This run uses the IHP SG13G2 PDK with a modified .lib file. The gates' delay, capacitance and power values were changed, so the results differ from those of the original IHP SG13G2. The other PDK files (.lef, .gds, wire RC) are unchanged.

===== config.mk =====
export PLATFORM = ihp-sg13g2
export DESIGN_NAME = dev_inbuf_fifo_flat
export DESIGN_NICKNAME = d
export VERILOG_FILES = /design/src/rtl/dev_inbuf_fifo_pkg.sv /design/src/rtl/dev_inbuf_fifo_if.sv /design/src/rtl/dev_inbuf_fifo_ptr_ctrl.sv /design/src/rtl/dev_inbuf_fifo.sv /design/src/flat_wrapper.sv
export SDC_FILE = /design/constraint.sdc
export NUM_CORES = 1
export LEC_CHECK = 0
export BUFFER_PORTS_ARGS = -buffer_cell sg13g2_buf_2
export CAP_MARGIN = 20
export CORE_UTILIZATION = 40
export DETAILED_ROUTE_END_ITERATION = 8
export GPL_TIMING_DRIVEN = 0
export LIB_FILES = /design/modified/sg13g2_stdcell_typ_1p20V_25C.lib
export SLEW_MARGIN = 20
export SYNTH_ARGS = -nofsm -noshare
export SYNTH_HDL_FRONTEND = slang
export SYNTH_SLANG_ARGS = --single-unit
export TNS_END_PERCENT = 20

===== constraint.sdc =====
create_clock -name clk -period 4.95 [get_ports clk]
set_clock_uncertainty 0.15 [all_clocks]
set_input_delay 1.2375 -clock clk [delete_from_list [all_inputs] [get_ports clk]]
set_output_delay 1.2375 -clock clk [all_outputs]
set_load 0.1 [all_outputs]

===== src/rtl/dev_inbuf_fifo_pkg.sv =====
// Shared types and width helpers for the input buffer FIFO.
// Pointer and level widths derive from DEPTH so every file sizes them the same way.
package dev_inbuf_fifo_pkg;

  typedef logic [7:0] byte_t;

  // Pointer carries one extra bit beyond the index to tell full from empty.
  function automatic int ptr_w(input int depth);
    return $clog2(depth) + 1;
  endfunction

  function automatic int lvl_w(input int depth);
    return $clog2(depth + 1);
  endfunction

endpackage


===== src/rtl/dev_inbuf_fifo_if.sv =====
// Bus between the input buffer FIFO and its producer/consumer.
// The master drives strobes and write data; the slave (the FIFO) drives data_out and status.
interface dev_inbuf_fifo_if #(
  parameter int WIDTH = 8,
  parameter int DEPTH = 16
);
  import dev_inbuf_fifo_pkg::*;

  localparam int LVL_W = lvl_w(DEPTH);

  // push_back/pop_front are single-cycle strobes sampled on the rising edge.
  // A push is taken unless the FIFO is full with no pop taken the same edge;
  // a pop is taken only when not empty. Status outputs are registered and
  // reflect the result of the previous edge; data_out is the head word (FWFT).
  logic             push_back;
  logic [WIDTH-1:0] data_in;
  logic             pop_front;
  logic             flush;
  logic             clr_err;
  logic [WIDTH-1:0] data_out;
  logic             empty;
  logic             full;
  logic [LVL_W-1:0] level;
  logic             almost_full;
  logic             overflow;
  logic             underflow;

  modport master (
    output push_back, data_in, pop_front, flush, clr_err,
    input  data_out, empty, full, level, almost_full, overflow, underflow
  );

  modport slave (
    input  push_back, data_in, pop_front, flush, clr_err,
    output data_out, empty, full, level, almost_full, overflow, underflow
  );

endinterface


===== src/rtl/dev_inbuf_fifo_ptr_ctrl.sv =====
// Pointer, level and status-flag control for the input buffer FIFO.
// Independent of word width; the top owns the storage array.
module dev_inbuf_fifo_ptr_ctrl
  import dev_inbuf_fifo_pkg::*;
#(
  parameter  int DEPTH        = 16,
  parameter  int AFULL_THRESH = DEPTH - 2,
  localparam int PTR_W        = ptr_w(DEPTH),
  localparam int IDX_W        = PTR_W - 1,
  localparam int LVL_W        = lvl_w(DEPTH)
) (
  input  logic             clk,
  input  logic             rst_n,
  input  logic             push_i,
  input  logic             pop_i,
  input  logic             flush_i,
  input  logic             clr_err_i,
  output logic             we_o,
  output logic [IDX_W-1:0] wr_idx_o,
  output logic [IDX_W-1:0] rd_idx_o,
  output logic             empty_o,
  output logic             full_o,
  output logic [LVL_W-1:0] level_o,
  output logic             afull_o,
  output logic             ovf_o,
  output logic             udf_o
);

  if (DEPTH < 2 || (DEPTH & (DEPTH - 1)) != 0) begin : g_bad_depth
    $error("dev_inbuf_fifo: DEPTH must be a power of two >= 2");
  end
  if (AFULL_THRESH < 1 || AFULL_THRESH > DEPTH) begin : g_bad_thresh
    $error("dev_inbuf_fifo: AFULL_THRESH must be in 1..DEPTH");
  end

  localparam logic [PTR_W-1:0] FULL_XOR  = {1'b1, {IDX_W{1'b0}}};
  localparam logic [LVL_W-1:0] THRESH_LV = LVL_W'(AFULL_THRESH);

  logic [PTR_W-1:0] wr_q, wr_d, rd_q, rd_d;
  logic [LVL_W-1:0] level_q, level_d;
  logic             empty_q, empty_d, full_q, full_d, afull_q, afull_d;
  logic             ovf_q, ovf_d, udf_q, udf_d;
  logic             push_ok, pop_ok, ovf_set, udf_set;

  always_comb begin
    pop_ok  = pop_i && !empty_q && !flush_i;
    // A full FIFO still takes a push when the head leaves on the same edge.
    push_ok = push_i && (!full_q || pop_ok) && !flush_i;
    ovf_set = push_i && !push_ok && !flush_i;
    udf_set = pop_i && empty_q && !flush_i;

    wr_d    = wr_q + PTR_W'(push_ok);
    rd_d    = rd_q + PTR_W'(pop_ok);
    level_d = level_q + LVL_W'(push_ok) - LVL_W'(pop_ok);
    if (flush_i) begin
      wr_d    = '0;
      rd_d    = '0;
      level_d = '0;
    end

    empty_d = (wr_d == rd_d);
    full_d  = ((wr_d ^ rd_d) == FULL_XOR);
    afull_d = (level_d >= THRESH_LV);
    // A new error on the same edge as clr_err keeps the flag set.
    ovf_d   = ovf_set || (ovf_q && !clr_err_i);
    udf_d   = udf_set || (udf_q && !clr_err_i);
  end

  always_ff @(posedge clk or negedge rst_n) begin
    if (!rst_n) begin
      wr_q    <= '0;
      rd_q    <= '0;
      level_q <= '0;
      empty_q <= 1'b1;
      full_q  <= 1'b0;
      afull_q <= 1'b0;
      ovf_q   <= 1'b0;
      udf_q   <= 1'b0;
    end else begin
      wr_q    <= wr_d;
      rd_q    <= rd_d;
      level_q <= level_d;
      empty_q <= empty_d;
      full_q  <= full_d;
      afull_q <= afull_d;
      ovf_q   <= ovf_d;
      udf_q   <= udf_d;
    end
  end

  assign we_o     = push_ok;
  assign wr_idx_o = wr_q[IDX_W-1:0];
  assign rd_idx_o = rd_q[IDX_W-1:0];
  assign empty_o  = empty_q;
  assign full_o   = full_q;
  assign level_o  = level_q;
  assign afull_o  = afull_q;
  assign ovf_o    = ovf_q;
  assign udf_o    = udf_q;

endmodule


===== src/rtl/dev_inbuf_fifo.sv =====
// First-word-fall-through input buffer: storage array plus pointer/flag control.
// data_out is the combinational read of the head entry, forced to 0 while empty.
module dev_inbuf_fifo
  import dev_inbuf_fifo_pkg::*;
#(
  parameter  int WIDTH        = $bits(byte_t),
  parameter  int DEPTH        = 16,
  parameter  int AFULL_THRESH = DEPTH - 2,
  localparam int IDX_W        = ptr_w(DEPTH) - 1,
  localparam int LVL_W        = lvl_w(DEPTH)
) (
  input  logic              clk,
  input  logic              rst_n,
  dev_inbuf_fifo_if.slave   bus
);

  logic             we;
  logic [IDX_W-1:0] wr_idx, rd_idx;
  logic             empty, full, afull, ovf, udf;
  logic [LVL_W-1:0] level;

  dev_inbuf_fifo_ptr_ctrl #(
    .DEPTH        (DEPTH),
    .AFULL_THRESH (AFULL_THRESH)
  ) u_ptr_ctrl (
    .clk       (clk),
    .rst_n     (rst_n),
    .push_i    (bus.push_back),
    .pop_i     (bus.pop_front),
    .flush_i   (bus.flush),
    .clr_err_i (bus.clr_err),
    .we_o      (we),
    .wr_idx_o  (wr_idx),
    .rd_idx_o  (rd_idx),
    .empty_o   (empty),
    .full_o    (full),
    .level_o   (level),
    .afull_o   (afull),
    .ovf_o     (ovf),
    .udf_o     (udf)
  );

  // Storage is deliberately not reset so it maps onto plain RAM.
  logic [WIDTH-1:0] mem_q [DEPTH];

  always_ff @(posedge clk) begin
    if (we) begin
      mem_q[wr_idx] <= bus.data_in;
    end
  end

  assign bus.data_out    = empty ? '0 : mem_q[rd_idx];
  assign bus.empty       = empty;
  assign bus.full        = full;
  assign bus.level       = level;
  assign bus.almost_full = afull;
  assign bus.overflow    = ovf;
  assign bus.underflow   = udf;

endmodule

===== src/flat_wrapper.sv =====
// flat-port wrapper written by rule: the top's interface ports become plain ports
module dev_inbuf_fifo_flat import dev_inbuf_fifo_pkg::*;
#(
  parameter  int WIDTH        = $bits(byte_t),
  parameter  int DEPTH        = 16,
  parameter  int AFULL_THRESH = DEPTH - 2,
  localparam int IDX_W        = ptr_w(DEPTH) - 1,
  localparam int LVL_W        = lvl_w(DEPTH)
)
  (clk, rst_n, bus_push_back, bus_data_in, bus_pop_front, bus_flush, bus_clr_err, bus_data_out, bus_empty, bus_full, bus_level, bus_almost_full, bus_overflow, bus_underflow);
  dev_inbuf_fifo_if #(.WIDTH(WIDTH), .DEPTH(DEPTH)) bus_i ();
  input  logic clk;
  input  logic rst_n;
  input wire logic [$bits(bus_i.push_back)-1:0] bus_push_back;
  input wire logic [$bits(bus_i.data_in)-1:0] bus_data_in;
  input wire logic [$bits(bus_i.pop_front)-1:0] bus_pop_front;
  input wire logic [$bits(bus_i.flush)-1:0] bus_flush;
  input wire logic [$bits(bus_i.clr_err)-1:0] bus_clr_err;
  output wire logic [$bits(bus_i.data_out)-1:0] bus_data_out;
  output wire logic [$bits(bus_i.empty)-1:0] bus_empty;
  output wire logic [$bits(bus_i.full)-1:0] bus_full;
  output wire logic [$bits(bus_i.level)-1:0] bus_level;
  output wire logic [$bits(bus_i.almost_full)-1:0] bus_almost_full;
  output wire logic [$bits(bus_i.overflow)-1:0] bus_overflow;
  output wire logic [$bits(bus_i.underflow)-1:0] bus_underflow;
  assign bus_i.push_back = bus_push_back;
  assign bus_i.data_in = bus_data_in;
  assign bus_i.pop_front = bus_pop_front;
  assign bus_i.flush = bus_flush;
  assign bus_i.clr_err = bus_clr_err;
  assign bus_data_out = bus_i.data_out;
  assign bus_empty = bus_i.empty;
  assign bus_full = bus_i.full;
  assign bus_level = bus_i.level;
  assign bus_almost_full = bus_i.almost_full;
  assign bus_overflow = bus_i.overflow;
  assign bus_underflow = bus_i.underflow;
  dev_inbuf_fifo #(.WIDTH(WIDTH), .DEPTH(DEPTH), .AFULL_THRESH(AFULL_THRESH)) u_core (.clk(clk), .rst_n(rst_n), .bus(bus_i));
endmodule

===== ihp-sg13g2_excerpts/config.mk =====
# Some lines of ihp-sg13g2/config.mk
# A value set with ?= is a default, which the design's own settings replace.
export DONT_USE_CELLS += \
sg13g2_lgcp_1 \
sg13g2_sighold \
sg13g2_slgcp_1 \
sg13g2_dfrbp_2
export IO_PLACER_V ?= Metal2
export IO_PLACER_H ?= Metal3
export MIN_ROUTING_LAYER    ?= Metal2
export MAX_ROUTING_LAYER    ?= Metal5

===== ihp-sg13g2_excerpts/tech.lef =====
# Some lines of ihp-sg13g2/lef/sg13g2_tech.lef
LAYER Metal2
  TYPE ROUTING ;
  DIRECTION VERTICAL ;
  PITCH 0.48 ;
  WIDTH 0.20 ;
END Metal2
LAYER Metal3
  TYPE ROUTING ;
  DIRECTION HORIZONTAL ;
  PITCH 0.42 ;
  WIDTH 0.20 ;
END Metal3
LAYER Metal4
  TYPE ROUTING ;
  DIRECTION VERTICAL ;
  PITCH 0.48 ;
  WIDTH 0.20 ;
END Metal4
LAYER Metal5
  TYPE ROUTING ;
  DIRECTION HORIZONTAL ;
  PITCH 0.42 ;
  WIDTH 0.20 ;
END Metal5
# Some lines of ihp-sg13g2/lef/sg13g2_stdcell.lef
SITE CoreSite
  CLASS CORE ;
  SIZE 0.48 BY 3.78 ;
END CoreSite

===== ihp-sg13g2_excerpts/setRC.tcl =====
# Some lines of ihp-sg13g2/setRC.tcl
# kohm/um and pF/um, for estimates until the routed wires are extracted.
set_layer_rc -layer Metal2 -resistance 2.53519E-03 -capacitance 1.69121E-04
set_layer_rc -layer Metal3 -resistance 1.54329E-03 -capacitance 1.82832E-04
set_layer_rc -layer Metal4 -resistance 6.31424E-04 -capacitance 1.66454E-04
set_layer_rc -layer Metal5 -resistance 6.84051E-04 -capacitance 8.57431E-05
set_wire_rc -signal -resistance 2.07259E-03 -capacitance 1.73072E-04
set_wire_rc -clock -resistance 2.48603E-03 -capacitance 1.44812E-04

===== ihp-sg13g2_excerpts/modified/cells.lib =====
/* modified .lib (not the original values) */
/* Excerpt of the modified library that the flow read. Cells: for some kinds of gate, the type with
   the most instances after synthesis of run 1. It also covers part of the worst setup path after
   synthesis of run 1. Delay tables are given for some arcs of that path, cut to the rows and
   columns near its slews and loads. Of an arc's conditions, only those that set its delay on the
   path are kept. The other tables are samples, cut to their first index points. Other cells,
   attributes and tables are omitted. */
/* /design/modified/sg13g2_stdcell_typ_1p20V_25C.lib (modified) */
library (sg13g2_stdcell_typ_1p20V_25C) {
  delay_model : table_lookup;
  capacitive_load_unit (1,pf);
  leakage_power_unit : "1pW";
  time_unit : "1ns";
  voltage_unit : "1V";
  input_threshold_pct_fall : 50;
  input_threshold_pct_rise : 50;
  nom_voltage : 1.2;
  output_threshold_pct_fall : 50;
  output_threshold_pct_rise : 50;
  slew_lower_threshold_pct_fall : 20;
  slew_lower_threshold_pct_rise : 20;
  slew_upper_threshold_pct_fall : 80;
  slew_upper_threshold_pct_rise : 80;
  power_lut_template (POWER_7x7ds1) {
    variable_1 : input_transition_time;
    variable_2 : total_output_net_capacitance;
  }
  lu_table_template (TIMING_DELAY_7x7ds1) {
    variable_1 : input_net_transition;
    variable_2 : total_output_net_capacitance;
  }
  power_lut_template (passive_POWER_7x1ds1) {
    variable_1 : input_transition_time;
  }
  cell (sg13g2_a21oi_1) {
    area : 9.072;
    cell_leakage_power : 85.8578;
    pin (Y) {
      direction : "output";
      function : "!((A1*A2)+B1)";
      timing () {
        related_pin : "A1";
        timing_sense : negative_unate;
        timing_type : combinational;
        cell_rise (TIMING_DELAY_7x7ds1) {
          index_1 ("0.0186, 0.0966, 0.174");
          index_2 ("0.001, 0.0234");
          values ( \
            "0.0398737, 0.151898", \
            "0.0617506, 0.179488", \
            "0.0737261, 0.202684" \
          );
        }
      }
    }
    pin (A1) {
      direction : "input";
      capacitance : 0.00346601;
    }
    pin (A2) {
      direction : "input";
      capacitance : 0.00350691;
    }
    pin (B1) {
      direction : "input";
      capacitance : 0.00331003;
    }
  }
  cell (sg13g2_and2_1) {
    area : 9.072;
    cell_leakage_power : 127.977;
    pin (X) {
      direction : "output";
      function : "(A*B)";
      timing () {
        related_pin : "B";
        timing_sense : positive_unate;
        timing_type : combinational;
        cell_fall (TIMING_DELAY_7x7ds1) {
          index_1 ("0.0186, 0.0966, 0.174");
          index_2 ("0.0648, 0.108, 0.18");
          values ( \
            "0.22967, 0.334258, 0.508494", \
            "0.270154, 0.37496, 0.54918", \
            "0.297475, 0.402123, 0.576559" \
          );
        }
      }
    }
    pin (A) {
      direction : "input";
      capacitance : 0.00264426;
    }
    pin (B) {
      direction : "input";
      capacitance : 0.00263756;
    }
  }
  cell (sg13g2_buf_1) {
    area : 7.2576;
    cell_leakage_power : 68.3965;
    pin (X) {
      direction : "output";
      function : "A";
      internal_power () {
        related_pin : "A";
        rise_power (POWER_7x7ds1) {
          index_1 ("0.0186, 0.0966, 0.174");
          index_2 ("0.001, 0.0234");
          values ( \
            "0.00497155, 0.00532825", \
            "0.00473545, 0.00502783", \
            "0.0047685, 0.00498299" \
          );
        }
      }
    }
    pin (A) {
      direction : "input";
      capacitance : 0.00205968;
    }
  }
  cell (sg13g2_buf_2) {
    area : 9.072;
    pin (X) {
      direction : "output";
      function : "A";
      timing () {
        related_pin : "A";
        timing_sense : positive_unate;
        timing_type : combinational;
        cell_rise (TIMING_DELAY_7x7ds1) {
          index_1 ("0.0186, 0.0966");
          index_2 ("0.0468, 0.078, 0.1296, 0.216");
          values ( \
            "0.111058, 0.149571, 0.212888, 0.318837", \
            "0.144956, 0.183427, 0.2467, 0.352445" \
          );
        }
      }
    }
    pin (A) {
      direction : "input";
      capacitance : 0.00238353;
    }
  }
  cell (sg13g2_buf_4) {
    area : 14.5152;
    pin (X) {
      direction : "output";
      function : "A";
      timing () {
        related_pin : "A";
        timing_sense : positive_unate;
        timing_type : combinational;
        cell_rise (TIMING_DELAY_7x7ds1) {
          index_1 ("0.0186, 0.0966");
          index_2 ("0.001, 0.0936");
          values ( \
            "0.0623592, 0.128895", \
            "0.0990546, 0.166632" \
          );
        }
      }
    }
    pin (A) {
      direction : "input";
      capacitance : 0.00336896;
    }
  }
  cell (sg13g2_dfrbpq_1) {
    area : 48.9888;
    cell_leakage_power : 265.468;
    pin (Q) {
      direction : "output";
      function : "IQ";
      timing () {
        related_pin : "CLK";
        timing_sense : non_unate;
        timing_type : rising_edge;
        cell_rise (TIMING_DELAY_7x7ds1) {
          index_1 ("0.0186, 0.0966, 0.174");
          index_2 ("0.001, 0.0234");
          values ( \
            "0.12505, 0.177245", \
            "0.155106, 0.207762", \
            "0.175642, 0.2282" \
          );
        }
      }
    }
    pin (CLK) {
      direction : "input";
      capacitance : 0.0026312;
      internal_power () {
        rise_power (passive_POWER_7x1ds1) {
          index_1 ("0.0186, 0.0966, 0.174");
          values ( \
            "0.00961072, 0.00927463, 0.0092976" \
          );
        }
      }
    }
    pin (D) {
      direction : "input";
      capacitance : 0.00134864;
    }
    pin (RESET_B) {
      direction : "input";
      capacitance : 0.00483233;
    }
    ff (IQ,IQN) {
      clear : "RESET_B'";
      clocked_on : "CLK";
      next_state : "D";
    }
  }
  cell (sg13g2_inv_1) {
    area : 5.4432;
    cell_leakage_power : 32.7617;
    pin (Y) {
      direction : "output";
      function : "!(A)";
      timing () {
        related_pin : "A";
        timing_sense : negative_unate;
        timing_type : combinational;
        cell_rise (TIMING_DELAY_7x7ds1) {
          index_1 ("0.0186, 0.0966");
          index_2 ("0.001, 0.0234");
          values ( \
            "0.0207703, 0.0857459", \
            "0.0402317, 0.128653" \
          );
        }
      }
    }
    pin (A) {
      direction : "input";
      capacitance : 0.0026954;
    }
  }
  cell (sg13g2_mux2_1) {
    area : 18.144;
    cell_leakage_power : 118.243;
    pin (X) {
      direction : "output";
      function : "(!S*A0)+(S*A1)";
      internal_power () {
        related_pin : "S";
        rise_power (POWER_7x7ds1) {
          index_1 ("0.0186, 0.0966, 0.174");
          index_2 ("0.001, 0.0234");
          values ( \
            "0.00862293, 0.0089845", \
            "0.00853616, 0.00887939", \
            "0.00850652, 0.00878249" \
          );
        }
      }
    }
    pin (A0) {
      direction : "input";
      capacitance : 0.00305861;
    }
    pin (A1) {
      direction : "input";
      capacitance : 0.00317307;
    }
    pin (S) {
      direction : "input";
      capacitance : 0.00555534;
    }
  }
  cell (sg13g2_mux4_1) {
    area : 38.1024;
    pin (X) {
      direction : "output";
      function : "(A0*(!S0*!S1))+(A1*(S0*!S1))+(A2*(!S0*S1))+(A3*(S0*S1))";
      timing () {
        related_pin : "A3";
        timing_sense : positive_unate;
        timing_type : combinational;
        cell_fall (TIMING_DELAY_7x7ds1) {
          index_1 ("0.0186, 0.0966");
          index_2 ("0.001, 0.0234");
          values ( \
            "0.192244, 0.282902", \
            "0.226495, 0.316996" \
          );
        }
      }
      timing () {
        related_pin : "S0";
        timing_sense : negative_unate;
        timing_type : combinational;
        when : "(A2 * !A3 * S1)";
        cell_fall (TIMING_DELAY_7x7ds1) {
          index_1 ("0.174, 0.3294");
          index_2 ("0.001, 0.0234, 0.039");
          values ( \
            "0.290847, 0.381248, 0.425932", \
            "0.33247, 0.422657, 0.467159" \
          );
        }
      }
    }
    pin (A0) {
      direction : "input";
      capacitance : 0.00306064;
    }
    pin (A1) {
      direction : "input";
      capacitance : 0.00303571;
    }
    pin (A2) {
      direction : "input";
      capacitance : 0.00305916;
    }
    pin (A3) {
      direction : "input";
      capacitance : 0.00312709;
    }
    pin (S0) {
      direction : "input";
      capacitance : 0.00907366;
    }
    pin (S1) {
      direction : "input";
      capacitance : 0.00551985;
    }
  }
  cell (sg13g2_nand2_1) {
    area : 7.2576;
    cell_leakage_power : 65.8089;
    pin (Y) {
      direction : "output";
      function : "!(A*B)";
      timing () {
        related_pin : "A";
        timing_sense : negative_unate;
        timing_type : combinational;
        cell_rise (TIMING_DELAY_7x7ds1) {
          index_1 ("0.0186, 0.0966, 0.174");
          index_2 ("0.001, 0.0234, 0.039");
          values ( \
            "0.0190831, 0.0729627, 0.109281", \
            "0.0367127, 0.108791, 0.146404", \
            "0.0455106, 0.137179, 0.179285" \
          );
        }
      }
    }
    pin (A) {
      direction : "input";
      capacitance : 0.00343426;
    }
    pin (B) {
      direction : "input";
      capacitance : 0.00354396;
    }
  }
  cell (sg13g2_nor2_1) {
    area : 7.2576;
    cell_leakage_power : 43.9495;
    pin (Y) {
      direction : "output";
      function : "!(A+B)";
      timing () {
        related_pin : "A";
        timing_sense : negative_unate;
        timing_type : combinational;
        cell_rise (TIMING_DELAY_7x7ds1) {
          index_1 ("0.0186, 0.0966, 0.174");
          index_2 ("0.001, 0.0234, 0.039");
          values ( \
            "0.0255882, 0.105479, 0.160245", \
            "0.0400225, 0.124464, 0.179414", \
            "0.0478655, 0.14103, 0.19668" \
          );
        }
      }
    }
    pin (A) {
      direction : "input";
      capacitance : 0.00316231;
    }
    pin (B) {
      direction : "input";
      capacitance : 0.00303582;
    }
  }
  cell (sg13g2_o21ai_1) {
    area : 9.072;
    cell_leakage_power : 70.9184;
    pin (Y) {
      direction : "output";
      function : "!((A1+A2)*B1)";
      timing () {
        related_pin : "A1";
        timing_sense : negative_unate;
        timing_type : combinational;
        cell_rise (TIMING_DELAY_7x7ds1) {
          index_1 ("0.0186, 0.0966");
          index_2 ("0.001, 0.0234");
          values ( \
            "0.0474575, 0.158775", \
            "0.0676973, 0.181783" \
          );
        }
      }
    }
    pin (A1) {
      direction : "input";
      capacitance : 0.00397843;
    }
    pin (A2) {
      direction : "input";
      capacitance : 0.00394191;
    }
    pin (B1) {
      direction : "input";
      capacitance : 0.00378736;
    }
  }
  cell (sg13g2_or4_1) {
    area : 14.5152;
    cell_leakage_power : 98.0461;
    pin (X) {
      direction : "output";
      function : "(A+B+C+D)";
      timing () {
        related_pin : "A";
        timing_sense : positive_unate;
        timing_type : combinational;
        cell_rise (TIMING_DELAY_7x7ds1) {
          index_1 ("0.0186, 0.0966");
          index_2 ("0.001, 0.0234");
          values ( \
            "0.068901, 0.139935", \
            "0.112843, 0.18372" \
          );
        }
      }
    }
    pin (A) {
      direction : "input";
      capacitance : 0.00274312;
    }
    pin (B) {
      direction : "input";
      capacitance : 0.00264698;
    }
    pin (C) {
      direction : "input";
      capacitance : 0.00261225;
    }
    pin (D) {
      direction : "input";
      capacitance : 0.00252523;
    }
  }
  cell (sg13g2_tiehi) {
    area : 7.2576;
    cell_leakage_power : 56.9048;
    pin (L_HI) {
      direction : "output";
      function : "1";
    }
  }
  cell (sg13g2_xnor2_1) {
    area : 14.5152;
    cell_leakage_power : 161.657;
    pin (Y) {
      direction : "output";
      function : "!(A^B)";
      timing () {
        related_pin : "A";
        timing_sense : non_unate;
        timing_type : combinational;
        cell_rise (TIMING_DELAY_7x7ds1) {
          index_1 ("0.0186, 0.0966, 0.174");
          index_2 ("0.001, 0.0234, 0.039");
          values ( \
            "0.0337256, 0.115577, 0.171335", \
            "0.0508014, 0.135521, 0.191505", \
            "0.0614093, 0.152748, 0.209215" \
          );
        }
      }
    }
    pin (A) {
      direction : "input";
      capacitance : 0.00455365;
    }
    pin (B) {
      direction : "input";
      capacitance : 0.00412153;
    }
  }
}

# results with the modified .lib
### After elaboration in Yosys (flattened, before gate mapping)

Memory sizes are Yosys's and may differ from the RTL's.
Cells that the tools add are included.

* add/subtract/negate cells: 4
* $lt $le $gt $ge: 1
* equality and inequality tests: 2
* muxes and demuxes: 6
* bitwise gates (word level): 1
* reductions and logical operators: 18

Operators by type and width (number)
* 5-bit by 1-bit adder with 5-bit output: 3
* 5-bit 2-to-1 mux: 3
* 1-bit logical AND: 10
* 8-bit 2-to-1 mux: 1
* 5-bit == test: 1
* 5-bit == test (second input constant): 1
* 5-bit by 4-bit greater-or-equal comparator with 1-bit output (second input constant): 1
* 1-bit logical NOT: 5
* 5-bit by 1-bit subtractor with 5-bit output: 1
* 5-bit XOR: 1
* 1-bit logical OR: 3
* 1-bit 2-to-1 mux: 2

* bits in registers: 20
* bits in writable memories: 128
* bits of input ports: 14
* output and inout port bits: 18
* logic and storage cells: 41
* memories: 1

Memories
* u_core.mem_q: depth 16, width 8, read ports 1, clocked after Yosys merged registers in 0, wr ports 1, line dev_inbuf_fifo.sv:44 `logic [WIDTH-1:0] mem_q [DEPTH];`

### Depth between registers and ports, before layout

Gate-level depths: netlist of run 1.

* word-level depth: 10
* depth in mapped cells: 9
* depth with buffers taken out: 7

### Hierarchy

From an unflattened synthesis of run 1, not the netlist that was laid out.

* cells, all modules: 550
* area, all modules: 13435.3 µm²

Modules (own cells, without submodules)
* dev_inbuf_fifo: instances 1, cells each 392, area an instance 11025.9 µm²
* dev_inbuf_fifo_ptr_ctrl: instances 1, cells each 158, area an instance 2409.4 µm²

### Worst setup path before layout of run 1

OpenSTA, ideal clock, no wires.

* path type: register to output
* from: register u_core.u_ptr_ctrl.rd_q[2]
* to: output bus_data_out[0]
* arrival: 1305 ps
* slack: 2258 ps
* cell stages (with the launch flop): 6
* path buffers: 2
* cell sequence: dfrbpq_1 > buf_4 > buf_2 > mux4_1 > mux4_1 > and2_1

* word-level cells in the longest chain between the ends: 2

RTL lines
* start, declared: line dev_inbuf_fifo_ptr_ctrl.sv:39 `logic [PTR_W-1:0] wr_q, wr_d, rd_q, rd_d;`
* start signal, assigned: line dev_inbuf_fifo_ptr_ctrl.sv:81 `rd_q <= rd_d;`
* memory 16 x 8 bit
* 8-bit 2-to-1 mux: line dev_inbuf_fifo.sv:52 `assign bus.data_out = empty ? '0 : mem_q[rd_idx];`
* end, declared: line flat_wrapper.sv:19 `output wire logic [$bits(bus_i.data_out)-1:0] bus_data_out;`

Every way passes these cells.

### Worst setup path in the final report of run 1

* from: register u_core.u_ptr_ctrl.rd_q[2]
* to: output bus_data_out[7]

The elaborated chain is that of the path after synthesis.

### Use of the excerpt's cells after synthesis of run 1

Cells by type
* dfrbpq_1: number 148, total area 7250.3 µm²
* mux2_1: number 132, total area 2395.0 µm²
* mux4_1: number 40, total area 1524.1 µm²
* buf_1: number 29, total area 210.5 µm²
* nor2_1: number 25, total area 181.4 µm²
* buf_2: number 21, total area 190.5 µm²
* nand2_1: number 18, total area 130.6 µm²
* and2_1: number 16, total area 145.2 µm²
* xnor2_1: number 9, total area 130.6 µm²
* inv_1: number 9, total area 49.0 µm²
* a21oi_1: number 8, total area 72.6 µm²
* o21ai_1: number 5, total area 45.4 µm²
* buf_4: number 2, total area 29.0 µm²
* or4_1: number 1, total area 14.5 µm²
* tiehi: number 1, total area 7.3 µm²
* other types (18): number 55, total area 671.3 µm²
* total: number 519, total area 13047.3 µm²

### Slew, load and delay along the worst setup path after synthesis of run 1

OpenSTA, ideal clock, no wires.

* path type: register to output
* launch clock arrival: 0.0000 ns

Arc by arc
* dfrbpq_1: timing arc CLK to Q, transitions rise to rise, input transition 0.0000 ns, fanout 2, load capacitance 0.0070 pF, arc delay 0.1320 ns, arrival at the output 0.1320 ns
* buf_4: timing arc A to X, transitions rise to rise, input transition 0.0323 ns, fanout 10, load capacitance 0.0683 pF, arc delay 0.1173 ns, arrival at the output 0.2492 ns
* buf_2: timing arc A to X, transitions rise to rise, input transition 0.0732 ns, fanout 10, load capacitance 0.1081 pF, arc delay 0.2102 ns, arrival at the output 0.4595 ns
* mux4_1: timing arc S0 to X, transitions rise to fall, input transition 0.2007 ns, fanout 1, load capacitance 0.0031 pF, arc delay 0.3064 ns, arrival at the output 0.7659 ns
* mux4_1: timing arc A3 to X, transitions fall to fall, input transition 0.0462 ns, fanout 1, load capacitance 0.0026 pF, arc delay 0.2108 ns, arrival at the output 0.9766 ns
* and2_1: timing arc B to X, transitions fall to fall, input transition 0.0438 ns, fanout 1, load capacitance 0.1000 pF, arc delay 0.3280 ns, arrival at the output 1.3047 ns

* arrival: 1.3047 ns
* required time: 3.5625 ns
* slack: 2.2578 ns

# results with the modified .lib
==> summary.txt, run 1 <==
Min path
  • Worst min path class: flip-flop to flip-flop

Timing
  • Final setup fails: 0
  • Tcrit/Tclk final: between 70% and 80%
  • Worst slew pin tran: roughly 0.5 ns
  • Max-fanout violation count: 1
  • Pins Over Slew Limit: 0
  • Fin crit period: between 3 and 4 ns
  • Final Hold Fails: 0
  • RSZ-0062 raised after global routing: false
  • Slew headroom: 80.40%
  • Max Freq: 265.8 MHz
  • Setup TNS Final: 0 ns
  • PnR worst setup slack: ~1.2 ns

Placement
  • Post-place setup slack: approximately 1.5 ns
  • Placed instance count: 695
  • Port bufs: 22
  • DP Area: roughly 14,000 µm²
  • Gpl congestion: roughly 0.45
  • DP Wirelength: around 17,000 µm

Global route
  • Congestion Overflow GR: 0
  • Metal3 usage: 12.27%
  • Largest net degree at the start of global routing: 17
  • Initial antenna violation count: 0
  • GR Util Metal2: between 10% and 20%
  • Metal4 Use GR: 0%
  • Number of global-route vias before repair: a little under 5,000
  • Most Crowded Layer GR: Metal2
  • Total GRT Usage: 7.459%
  • Global-route wire length before repair: between 30,000 and 40,000 µm

Drt
  • 1st-pass router iterations: 4
  • WL per Instance: around 33 µm
  • Routed WL: approximately 25,000 µm
  • Via count: approximately 4,600
  • Routed Antenna Nets: 0
  • DR iter-0 viols: 224
  • Vias/cell: just over 6
  • # DRC: 0

Power
  • Power Total: between 2 and 3 mW
  • PD cells: ~190 nW/µm²
  • Cell leakage power: about 1000 nW
  • Peak VDD IR: 0.002660 V

Clocking
  • TritonCTS Buffers: a little under 50
  • Root Buffer: buf_8
  • Post-CTS setup repair buffer count: 0
  • CTS tree: done
  • H-tree levels: 5
  • Clock buffer depth: 3
  • CTS Hold Bufs: 0
  • Clock Sinks: 148
  • Worst skew pair latency: 0.31 ns
  • PostCTS Resize Cnt: 0
  • Clk slew on worst S/H paths: 0.02 ns

Floorplanning
  • Tap cells: 0
  • I/O pin total: 32
  • Die area: between 40,000 and 50,000 µm²
  • Die width: ~220 µm
  • Die height: about 220 µm
  • Core ar.: approximately 32,000 µm²
  • Starting Density: between 40% and 50%
  • Rows: 47

Synthesis
  • Syn Inst Count: around 520
  • Yosys cell types: 33
  • Register area share after synthesis: roughly 56%
  • Cell Area, Synth: 13,050 µm²
  • Syn_area_per_cell: 25.14 µm²
  • Synthesis-stage register bit count: 148
  • Syn. warnings: 1

Layout
  • N_diodes: 0
  • Most common cell after layout, fill and taps aside: dfrbpq_1
  • P&R area growth vs syn: 22.13%
  • Layout cell share with drive strength beyond 1: between 10% and 20%
  • Nets@finish: 760
  • Final cell count without fillers: 756
  • Most frequent cells in the layout: dfrbpq_1, mux2_1, tiehi, buf_1, buf_2
  • # fillers: approximately 1,700
  • Final Cell Area: 15,930 µm²

Critical path
  • Reg2Reg Setup Slack: ~3.1 ns
  • Setup crit end kind: output port
  • CP arrival: 2.37 ns
  • Crit path launch type: flip-flop
  • Max FO, Critical Path: 8
  • Req. time, crit path: around 3.6 ns
  • CP Class: flip-flop to output port

Run status
  • Violated checks: max-fanout violations
  • Status: finished, violations left

Job
  • Max-cap viol count: 0
## area by class of cell
type / instances / area (µm²) / area share (%)
Clock buffer: 49 / 1504 / 9.440
Tie cell: 128 / 929.0 / 5.830
Timing Repair Buffer: 49 / 395.5 / 2.482
Sequential cell: 148 / 7250 / 45.50
Inverter: 9 / 48.99 / 0.3074
Multi-Input combinational cell: 305 / 5216 / 32.74
Clock inverter: 12 / 65.32 / 0.4099
Buffer: 56 / 524.4 / 3.291
## stage by stage
step                hold WS (ns)  utilization (%)
floorplan                0.09948                -
global placement         0.07028            44.31
CTS                      0.07568            49.83
finish                   0.07605            49.83
global route              0.1018            49.83
detailed placement       0.06961            44.92
## registers in the layout, summed over array words and instances (netlist names)
signal                     flops
u_core.u_ptr_ctrl.full_o       1
u_core.u_ptr_ctrl.level_o      5
u_core.u_ptr_ctrl.wr_q         5
u_core.u_ptr_ctrl.udf_o        1
u_core.u_ptr_ctrl.afull_o      1
u_core.u_ptr_ctrl.empty_o      1
u_core.u_ptr_ctrl.ovf_o        1
u_core.u_ptr_ctrl.rd_q         5
u_core.mem_q                 128
## metal layers
layer	share of wire (%)	wire (µm)
Metal2	53	13410
Metal4	1.2	300
Metal5	0.012	3
Metal3	46	11500
## worst paths after layout
check	startpoint	endpoint	cells after the start
max	u_core.u_ptr_ctrl.rd_q[2]	bus_data_out[7]	8
min	u_core.u_ptr_ctrl.udf_o	u_core.u_ptr_ctrl.udf_o	2
max reg2reg	u_core.u_ptr_ctrl.rd_q[2]	u_core.u_ptr_ctrl.empty_o	9
min reg2reg	u_core.u_ptr_ctrl.udf_o	u_core.u_ptr_ctrl.udf_o	2
max in group asynchronous	rst_n	u_core.u_ptr_ctrl.rd_q[4]	3
min in group asynchronous	rst_n	u_core.u_ptr_ctrl.level_o[4]	2
## cell usage after synthesis (all sizes together)
master | n | share of area, %
nor2 | 25 | 1.4
nand3 | 6 | 0.42
a221oi | 3 | 0.33
or2 | 1 | 0.070
dfrbpq | 148 | 56
and2 | 16 | 1.1
and3 | 3 | 0.29
xnor2 | 9 | 1.0
xor2 | 8 | 0.89
inv | 9 | 0.38
mux2 | 132 | 18
a22oi | 2 | 0.17
nand2b | 6 | 0.42
tiehi | 1 | 0.056
nand2 | 19 | 1.1
or3 | 1 | 0.097
nand4 | 3 | 0.25
nor2b | 5 | 0.35
a21oi | 10 | 0.78
mux4 | 40 | 12
or4 | 1 | 0.11
o21ai | 5 | 0.35
and4 | 1 | 0.11
nand3b | 1 | 0.097
nor4 | 1 | 0.083
buf | 56 | 4.0
nor3 | 7 | 0.54
## kinds of logic after synthesis
kind of cell,Yosys count,share of synthesized area (%)
AO/OA/AOI/OAI,20,1.626
XOR/XNOR,17,1.891
buffers and inverters,65,4.394
flip-flops,148,55.57
multiplexers,172,30.04
other,1,0.05563
AND/OR/NAND/NOR,96,6.425
## worst max-delay path: stages (launching register included)
cell and delay, ns:
dfrbpq_1 0.14, buf_4 0.10, buf_1 0.29, buf_2 0.19, buf_1 0.40, mux4_1 0.41
mux4_1 0.24, and2_1 0.10, buf_2 0.17
## report_power, final
| part | switching, mW | internal (mW) |
|---|---|---|
| Clock | 0.407 | 0.840 |
| Combinational | 0.138 | 0.0984 |
| Sequential | 0.0211 | 1.48 |
(Power assumes the default switching activity.)
==> run 2, diff against run 1 <==
ABC_AREA = 1   (was default)
clock period = 3.7 ns   (was 4.95 ns; I/O delays follow)
# results with the modified .lib
==> run 2 against run 1 <==
Effect of this change: the run still ends with max-fanout violations unresolved; count of clock-buffer cells in the layout stayed put; global-route usage grew 1.6 points; routed wire length grew 26%; setup slack lost 0.31 ns; synthesized cell count increased by 66%; cell area increased by 2.7%; core utilization grew 0.96 points; total power rose by 37%; critical path type unchanged; die area is 1.0% higher; non-clock buffer count rose by 38.
==> summary.txt, run 2 <==
Critical path
  • Crit path from: u_core.u_ptr_ctrl.rd_q[2] (unchanged)
  • Reg-to-Reg Start: u_core.u_ptr_ctrl.empty_o (was u_core.u_ptr_ctrl.rd_q[2])
  • CP Class: flip-flop to output port (unchanged)
  • Req. time, crit path: 2.62 ns (was 3.56 ns)
  • CP arrival: 1.75 ns (was 2.37 ns)
  • Crit path launch type: flip-flop (unchanged)
  • Setup crit end kind: output port (unchanged)
  • Max FO, Critical Path: 8 (unchanged)

Power
  • Combinational power share: 9.5% (was 7.9%)
  • PD cells: 249.9 nW/µm² (was 187.3 nW/µm²)
  • Cell leakage power: 964.8 nW (was 1009 nW)
  • Sequential power share: 49.6% (was 50.2%)
  • Sw Ratio: 20.42% (was 18.97%)
  • P_sw: 0.8355 mW (was 0.5660 mW)
  • Peak VDD IR: 0.004636 V (was 0.002660 V)
  • Clock power frac: 40.9% (was 41.8%)
  • Internal: 3.254 mW (was 2.417 mW)

Floorplanning
  • Die area: 46,970 µm² (was 46,490 µm²)
  • Core ar.: 32,230 µm² (was 31,980 µm²)
  • Die width: 216.7 µm (was 215.6 µm)
  • I/O pin total: 32 (unchanged)
  • Rows: 47 (unchanged)
  • Starting Density: 40.98% (was 40.80%)
  • Tap cells: 0 (unchanged)
  • Die height: 216.7 µm (was 215.6 µm)

Timing
  • Pins Over Slew Limit: 0 (unchanged)
  • Max Freq: between 300 and 400 MHz
  • Max-fanout violation count: 1 (unchanged)
  • Worst slew pin tran: 0.3273 ns (was 0.4915 ns)
  • Setup TNS Final: 0 ns (unchanged)
  • Slew headroom: 86.95% (was 80.40%)
  • RSZ-0062 raised after global routing: false (unchanged)
  • PnR worst setup slack: 0.8751 ns (was 1.188 ns)
  • Tcrit/Tclk final: 76.35%
  • Final setup fails: 0 (unchanged)
  • Final Hold Fails: 0 (unchanged)
  • Fin crit period: approximately 2.8 ns

Synthesis
  • Synthesis-stage register bit count: 148 (unchanged)
  • Register area share after synthesis: 54.89% (was 55.57%)
  • Most common cell in the netlist: nor2_1 (was dfrbpq_1)
  • Syn. warnings: 1 (unchanged)
  • Syn_area_per_cell: 15.38 µm² (was 25.14 µm²)
  • Yosys cell types: 25 (was 33)
  • Synth cell count leaders: nor2_1, dfrbpq_1, a21oi_1 (was dfrbpq_1, mux2_1, mux4_1)
  • Top cell type's share of synthesized area: 54.89% (was 55.57%)
  • Largest cells by area after synthesis: dfrbpq_1, nor2_1, a21oi_1 (was dfrbpq_1, mux2_1, mux4_1)
  • Post-synth top flop: dfrbpq_1 (unchanged)
  • Cell Area, Synth: 13,210 µm² (was 13,050 µm²)
  • Largest area contributor in the netlist: dfrbpq_1 (unchanged)
  • Syn Inst Count: 859 (was 519)

Clocking
  • Clock Sinks: 148 (unchanged)
  • PostCTS Resize Cnt: 0 (unchanged)
  • Worst skew pair latency: 0.31 ns (about the same)
  • Root Buffer: buf_8 (unchanged)
  • Clk slew on worst S/H paths: 0.02 ns (about the same)
  • TritonCTS Buffers: 49 (unchanged)
  • Post-CTS setup repair buffer count: 0 (unchanged)
  • H-tree levels: 5 (unchanged)
  • CTS Hold Bufs: 0 (unchanged)
  • CTS tree: done (unchanged)
  • Clock buffer depth: 3 (unchanged)

Run status
  • Status: finished, violations left (unchanged)
  • Violated checks: max-fanout violations (unchanged)

Drt
  • Vias/cell: 5.794 (was 6.116)
  • # DRC: 0 (unchanged)
  • WL per Instance: 28.14 µm (was 33.35 µm)
  • Routed Antenna Nets: 0 (unchanged)
  • Via count: 6,559 (was 4,624)
  • DR iter-0 viols: 429 (was 224)
  • 1st-pass router iterations: 5 (was 4)
  • Routed WL: 31,850 µm (was 25,220 µm)

Layout
  • Most frequent cells in the layout: nor2_1, dfrbpq_1, a21oi_1, tiehi, nor3_1 (was dfrbpq_1, mux2_1, tiehi, buf_1, buf_2)
  • Max FFs per register: 128 (unchanged)
  • Top reg by flops: u_core.mem_q (unchanged)
  • Layout cell share with drive strength beyond 1: 11.57% (was 13.49%)
  • N_diodes: 0 (unchanged)
  • # fillers: 1,917 (was 1,728)
  • Nets@finish: 1,136 (was 760)
  • P&R area growth vs syn: 23.94% (was 22.13%)
  • Finished Core Util: 50.79% (was 49.83%)
  • Final Cell Area: 16,370 µm² (was 15,930 µm²)
  • Most common cell after layout, fill and taps aside: nor2_1 (was dfrbpq_1)
  • Final cell count without fillers: 1,132 (was 756)

Job
  • Max-cap viol count: 0 (unchanged)

Global route
  • Total GRT Usage: 9.049% (was 7.459%)
  • Congestion Overflow GR: 0 (unchanged)
  • Largest net degree at the start of global routing: 17 (unchanged)
  • Number of global-route vias before repair: 6,582 (was 4,867)
  • Global-route wire length before repair: 47,190 µm (was 37,720 µm)
  • Initial antenna violation count: 0 (unchanged)

Placement
  • DP Area: 14,800 µm² (was 14,360 µm²)
  • Post-place setup slack: 1.218 ns (was 1.526 ns)
  • Gpl congestion: 0.4855 (was 0.4501)
  • Placed instance count: 1,071 (was 695)
  • Port bufs: 30 (was 22)
  • DP Wirelength: 24,160 µm (was 17,390 µm)

Min path
  • HP Start: u_core.mem_q[11][4] (was u_core.u_ptr_ctrl.udf_o)
  • Worst min path class: flip-flop to flip-flop (unchanged)
-- run 2: cell types whose count changed after synthesis, sizes merged, moves of 16 or more --
cell | previous run | this run
nor2 | 25 | 314
inv | 9 | 33
a21oi | 10 | 129
mux2 | 132 | 0
nor3 | 7 | 129
and2 | 16 | 0
mux4 | 40 | 0
-- run 2: cell type report --
type | instances | area (µm²) | share of cell area [%]
buffer | 58 | 587.9 | 3.591
inverter | 33 | 183.3 | 1.119
tie | 128 | 929.0 | 5.674
multi-input combinational | 619 | 5180 | 31.64
clock inverter | 12 | 65.32 | 0.3990
clock buffer | 49 | 1504 | 9.188
timing repair buffer | 85 | 671.3 | 4.101
sequential | 148 | 7250 | 44.29
-- run 2: power by group through the flow --
stage                     sequential, mW  combinational (mW)  clock, mW
final                               2.03               0.389       1.67
after global routing                2.04               0.421       1.75
after CTS                           2.03               0.387       1.68
after detailed placement            2.04               0.386          0
after global placement              2.04               0.373          0
after floorplan                     2.07               0.257          0
-- run 2: cells by family after synthesis --
logic type	synth area share, %
AND/OR/NAND/NOR	29.07
flip-flops	54.89
AO/OA/AOI/OAI	9.162
buffers and inverters	5.838
XOR/XNOR	0.9890
other	0.05495
-- run 2: worst paths after layout --
kind                            depth (start not counted)                      endpoint  slack [ns]
max in group asynchronous                               3       u_core.u_ptr_ctrl.udf_o        2.40
min in group asynchronous                               2  u_core.u_ptr_ctrl.level_o[4]        0.74
worst min register to register                          2           u_core.mem_q[11][4]        0.08
worst max register to register                         12           u_core.mem_q[15][5]        2.28
worst min-delay path                                    2           u_core.mem_q[11][4]        0.08
worst max-delay path                                   13               bus_data_out[4]        0.88
-- run 2: metrics by stage --
stage | hold slack, ns | power [mW]
after floorplan | 0.06186 | 2.324
after global placement | 0.06893 | 2.414
after detailed placement | 0.07206 | 2.428
after CTS | 0.07759 | 4.096
after global routing | 0.08506 | 4.211
final | 0.07611 | 4.091
-- run 2: worst max-delay path, cell delays in order, from the launching register on --
cell	delay (ns)
dfrbpq_1	0.13
buf_1	0.07
inv_1	0.05
buf_2	0.08
buf_1	0.16
buf_1	0.15
buf_1	0.23
nor2_1	0.05
nor3_1	0.06
nor3_1	0.03
nor3_1	0.10
nor2_1	0.03
nor2_1	0.07
buf_2	0.21
-- run 2: metal layers --
metal	track usage, %	routed length (µm)	up-vias
Metal5	0	60	-
Metal2	21.73	15720	3006
Metal4	1.145	2067	7
Metal1	-	-	3342
Metal3	14.24	14000	204
==> run 3, diff against run 2 <==
ABC_AREA = 0   (was 1)
clock period = 2.6 ns   (was 3.7 ns; I/O delays follow)
# results with the modified .lib
==> run 3 against run 2 <==
Effect of this change: first-iteration DRC count decreased by 51%; combinational power is 19% higher; the flow still finishes with violations (max-fanout violations); critical path depth fell by 5; count of clock-buffer cells in the layout did not move; non-clock buffer count down 38; hold slack about the same.
==> summary.txt, run 3 (synthesized netlist as in run 1, its figures left out) <==
Drt
  • Routed Antenna Nets: 0 (unchanged)
  • # DRC: 0 (unchanged)
  • Via count: 4,597 (was 6,559)
  • WL per Instance: 33.44 µm (was 28.14 µm)
  • 1st-pass router iterations: 4 (was 5)
  • Vias/cell: 6.081 (was 5.794)
  • Routed WL: 25,280 µm (was 31,850 µm)
  • DR iter-0 viols: 212 (was 429)

Timing
  • Final Hold Fails: 0 (unchanged)
  • Fin Hold WS: 0.07603 ns (was 0.07611 ns)
  • Final setup fails: 0 (unchanged)
  • Max-fanout violation count: 1 (unchanged)
  • Pins Over Slew Limit: 0 (unchanged)
  • PnR worst setup slack: 0.1375 ns (was 0.8751 ns)
  • Tcrit/Tclk final: 94.71%
  • Worst slew pin tran: 0.4629 ns (was 0.3273 ns)
  • Fin crit period: around 2.5 ns
  • Slew headroom: 81.54% (was 86.95%)
  • Max Freq: around 400 MHz
  • RSZ-0062 raised after global routing: false (unchanged)

Job
  • Max-cap viol count: 0 (unchanged)

Power
  • Peak VDD IR: 0.005076 V (was 0.004636 V)
  • PD cells: 354.0 nW/µm² (was 249.9 nW/µm²)
  • P_sw: 1.080 mW (was 0.8355 mW)
  • Internal: 4.610 mW (was 3.254 mW)
  • Sw Ratio: 18.98% (was 20.42%)
  • Combinational power share: 8.1% (was 9.5%)
  • Cell leakage power: 1004 nW (was 964.8 nW)
  • Sequential power share: 50.2% (was 49.6%)
  • Clock power frac: 41.7% (was 40.9%)

Global route
  • Congestion Overflow GR: 0 (unchanged)
  • Metal3 usage: 12.26% (was 14.24%)
  • Total GRT Usage: 7.478% (was 9.049%)
  • Number of global-route vias before repair: 4,862 (was 6,582)
  • Metal4 Use GR: 0% (was 1.145%)
  • Global-route wire length before repair: 37,810 µm (was 47,190 µm)
  • Largest net degree at the start of global routing: 17 (unchanged)
  • GR Util Metal2: 18.23% (was 21.73%)
  • Most Crowded Layer GR: Metal2 (unchanged)
  • Initial antenna violation count: 0 (unchanged)

Layout
  • Final Cell Area: 16,080 µm² (was 16,370 µm²)
  • Max FFs per register: 128 (unchanged)
  • Most frequent cells in the layout: dfrbpq_1, mux2_1, tiehi, buf_1, buf_8 (was nor2_1, dfrbpq_1, a21oi_1, tiehi, nor3_1)
  • Nets@finish: 760 (was 1,136)
  • Top reg by flops: u_core.mem_q (unchanged)
  • Multi-input gate area: 5216 µm² (was 5180 µm²)
  • Final cell count without fillers: 756 (was 1,132)
  • Finished Core Util: 50.28% (was 50.79%)
  • Area taken by flip-flops and latches: 7250 µm² (unchanged)
  • # fillers: 1,713 (was 1,917)
  • Layout cell share with drive strength beyond 1: 14.81% (was 11.57%)
  • P&R area growth vs syn: 23.24% (was 23.94%)
  • N_diodes: 0 (unchanged)
  • Most common cell after layout, fill and taps aside: dfrbpq_1 (was nor2_1)

Floorplanning
  • Rows: 47 (unchanged)
  • Die width: 215.6 µm (was 216.7 µm)
  • I/O pin total: 32 (unchanged)
  • Die height: 215.6 µm (was 216.7 µm)
  • Die area: 46,490 µm² (was 46,970 µm²)
  • Starting Density: 40.80% (was 40.98%)
  • Core ar.: 31,980 µm² (was 32,230 µm²)
  • Tap cells: 0 (unchanged)

Clocking
  • Worst skew pair latency: 0.31 ns (about the same)
  • Root Buffer: buf_8 (unchanged)
  • CTS tree: done (unchanged)
  • TritonCTS Buffers: 49 (unchanged)
  • Clock buffer depth: 3 (unchanged)
  • Clock Sinks: 148 (unchanged)
  • Clk slew on worst S/H paths: 0.02 ns (about the same)
  • H-tree levels: 5 (unchanged)

Run status
  • Status: finished, violations left (unchanged)
  • Violated checks: max-fanout violations (unchanged)

Placement
  • Placed instance count: 695 (was 1,071)
  • Port bufs: 22 (was 30)
  • Post-place setup slack: -0.2362 ns (was 1.218 ns)
  • DP Area: 14,360 µm² (was 14,800 µm²)
  • Gpl congestion: 0.4501 (was 0.4855)
  • DP Wirelength: 17,390 µm (was 24,160 µm)

Critical path
  • CP Class: flip-flop to output port (unchanged)
  • CP arrival: 1.66 ns (was 1.75 ns)
  • Req. time, crit path: 1.80 ns (was 2.62 ns)
  • Setup crit end kind: output port (unchanged)
  • Max FO, Critical Path: 8 (unchanged)
  • Reg2Reg Depth: 10 (was 12)
  • Crit path launch type: flip-flop (unchanged)

Min path
  • Hold path cells: 2 (unchanged)
  • Worst min path class: flip-flop to flip-flop (unchanged)
[run 3: cell count changes in the layout (fill, tap and decap cells not counted), moves of 6 or more]
cell and delta:
buf_1 -44, nand2_1 +7, nor3_1 -121, buf_8 +7
nor2_2 -17, and2_1 +16, mux4_1 +40, xor2_1 +6
inv_1 -22, a21oi_1 -121, nor2_1 -272, mux2_1 +132
[run 3: through the flow]
| step | TNS, ns | power, mW |
|---|---|---|
| CTS | 0 | 5.699 |
| global placement | 0 | 3.304 |
| finish | 0 | 5.691 |
| floorplan | 0 | 3.212 |
| detailed placement | -1.364 | 3.323 |
| global route | 0 | 5.856 |
[run 3: timing repair]
action	in CTS	in global routing
endpoints found under the hold margin	0	0
setup endpoints to repair	8	6
pin swaps	0	0
setup buffers	0	0
hold buffers	0	0
gates resized for setup	25	5
[run 3: power groups by stage]
| stage | Combinational, mW | Sequential, mW | Clock [mW] |
|---|---|---|---|
| global placement | 0.435 | 2.87 | 0 |
| CTS | 0.460 | 2.85 | 2.38 |
| finish | 0.461 | 2.85 | 2.38 |
| floorplan | 0.320 | 2.89 | 0 |
| global route | 0.496 | 2.86 | 2.50 |
| detailed placement | 0.450 | 2.87 | 0 |
[run 3: worst paths after layout]
path | endpoint | start | slack, ns
max in group asynchronous | u_core.u_ptr_ctrl.rd_q[4] | rst_n | 1.53
min in group asynchronous | u_core.u_ptr_ctrl.level_o[4] | rst_n | 0.49
max | bus_data_out[7] | u_core.u_ptr_ctrl.rd_q[0] | 0.14
min | u_core.u_ptr_ctrl.udf_o | u_core.u_ptr_ctrl.udf_o | 0.08
min reg2reg | u_core.u_ptr_ctrl.udf_o | u_core.u_ptr_ctrl.udf_o | 0.08
max reg2reg | u_core.u_ptr_ctrl.empty_o | u_core.u_ptr_ctrl.wr_q[3] | 0.95
[run 3: critical path, cell delays in order, from the launching register on]
cell      delay, ns
dfrbpq_1       0.14
buf_1          0.12
buf_4          0.16
buf_1          0.16
buf_8          0.12
mux4_1         0.18
mux4_1         0.24
and2_1         0.10
buf_4          0.12
[run 3: metal layers]
| layer | vias up | share of wire, % | wire (µm) |
|---|---|---|---|
| Metal3 | 70 | 45 | 11450 |
| Metal5 | - | 0.079 | 20 |
| Metal1 | 2350 | - | - |
| Metal4 | 5 | 1.4 | 363 |
| Metal2 | 2172 | 53 | 13440 |
[run 3: area by class of cell]
class                   count  area share, %
flip-flops and latches    148          45.09
multi-input cells         305          32.44
clock buffers              49          9.355
tie cells                 128          5.777
plain buffers              56          3.318
repair buffers             49          3.306
clock inverters            12         0.4062
inverters                   9         0.3047
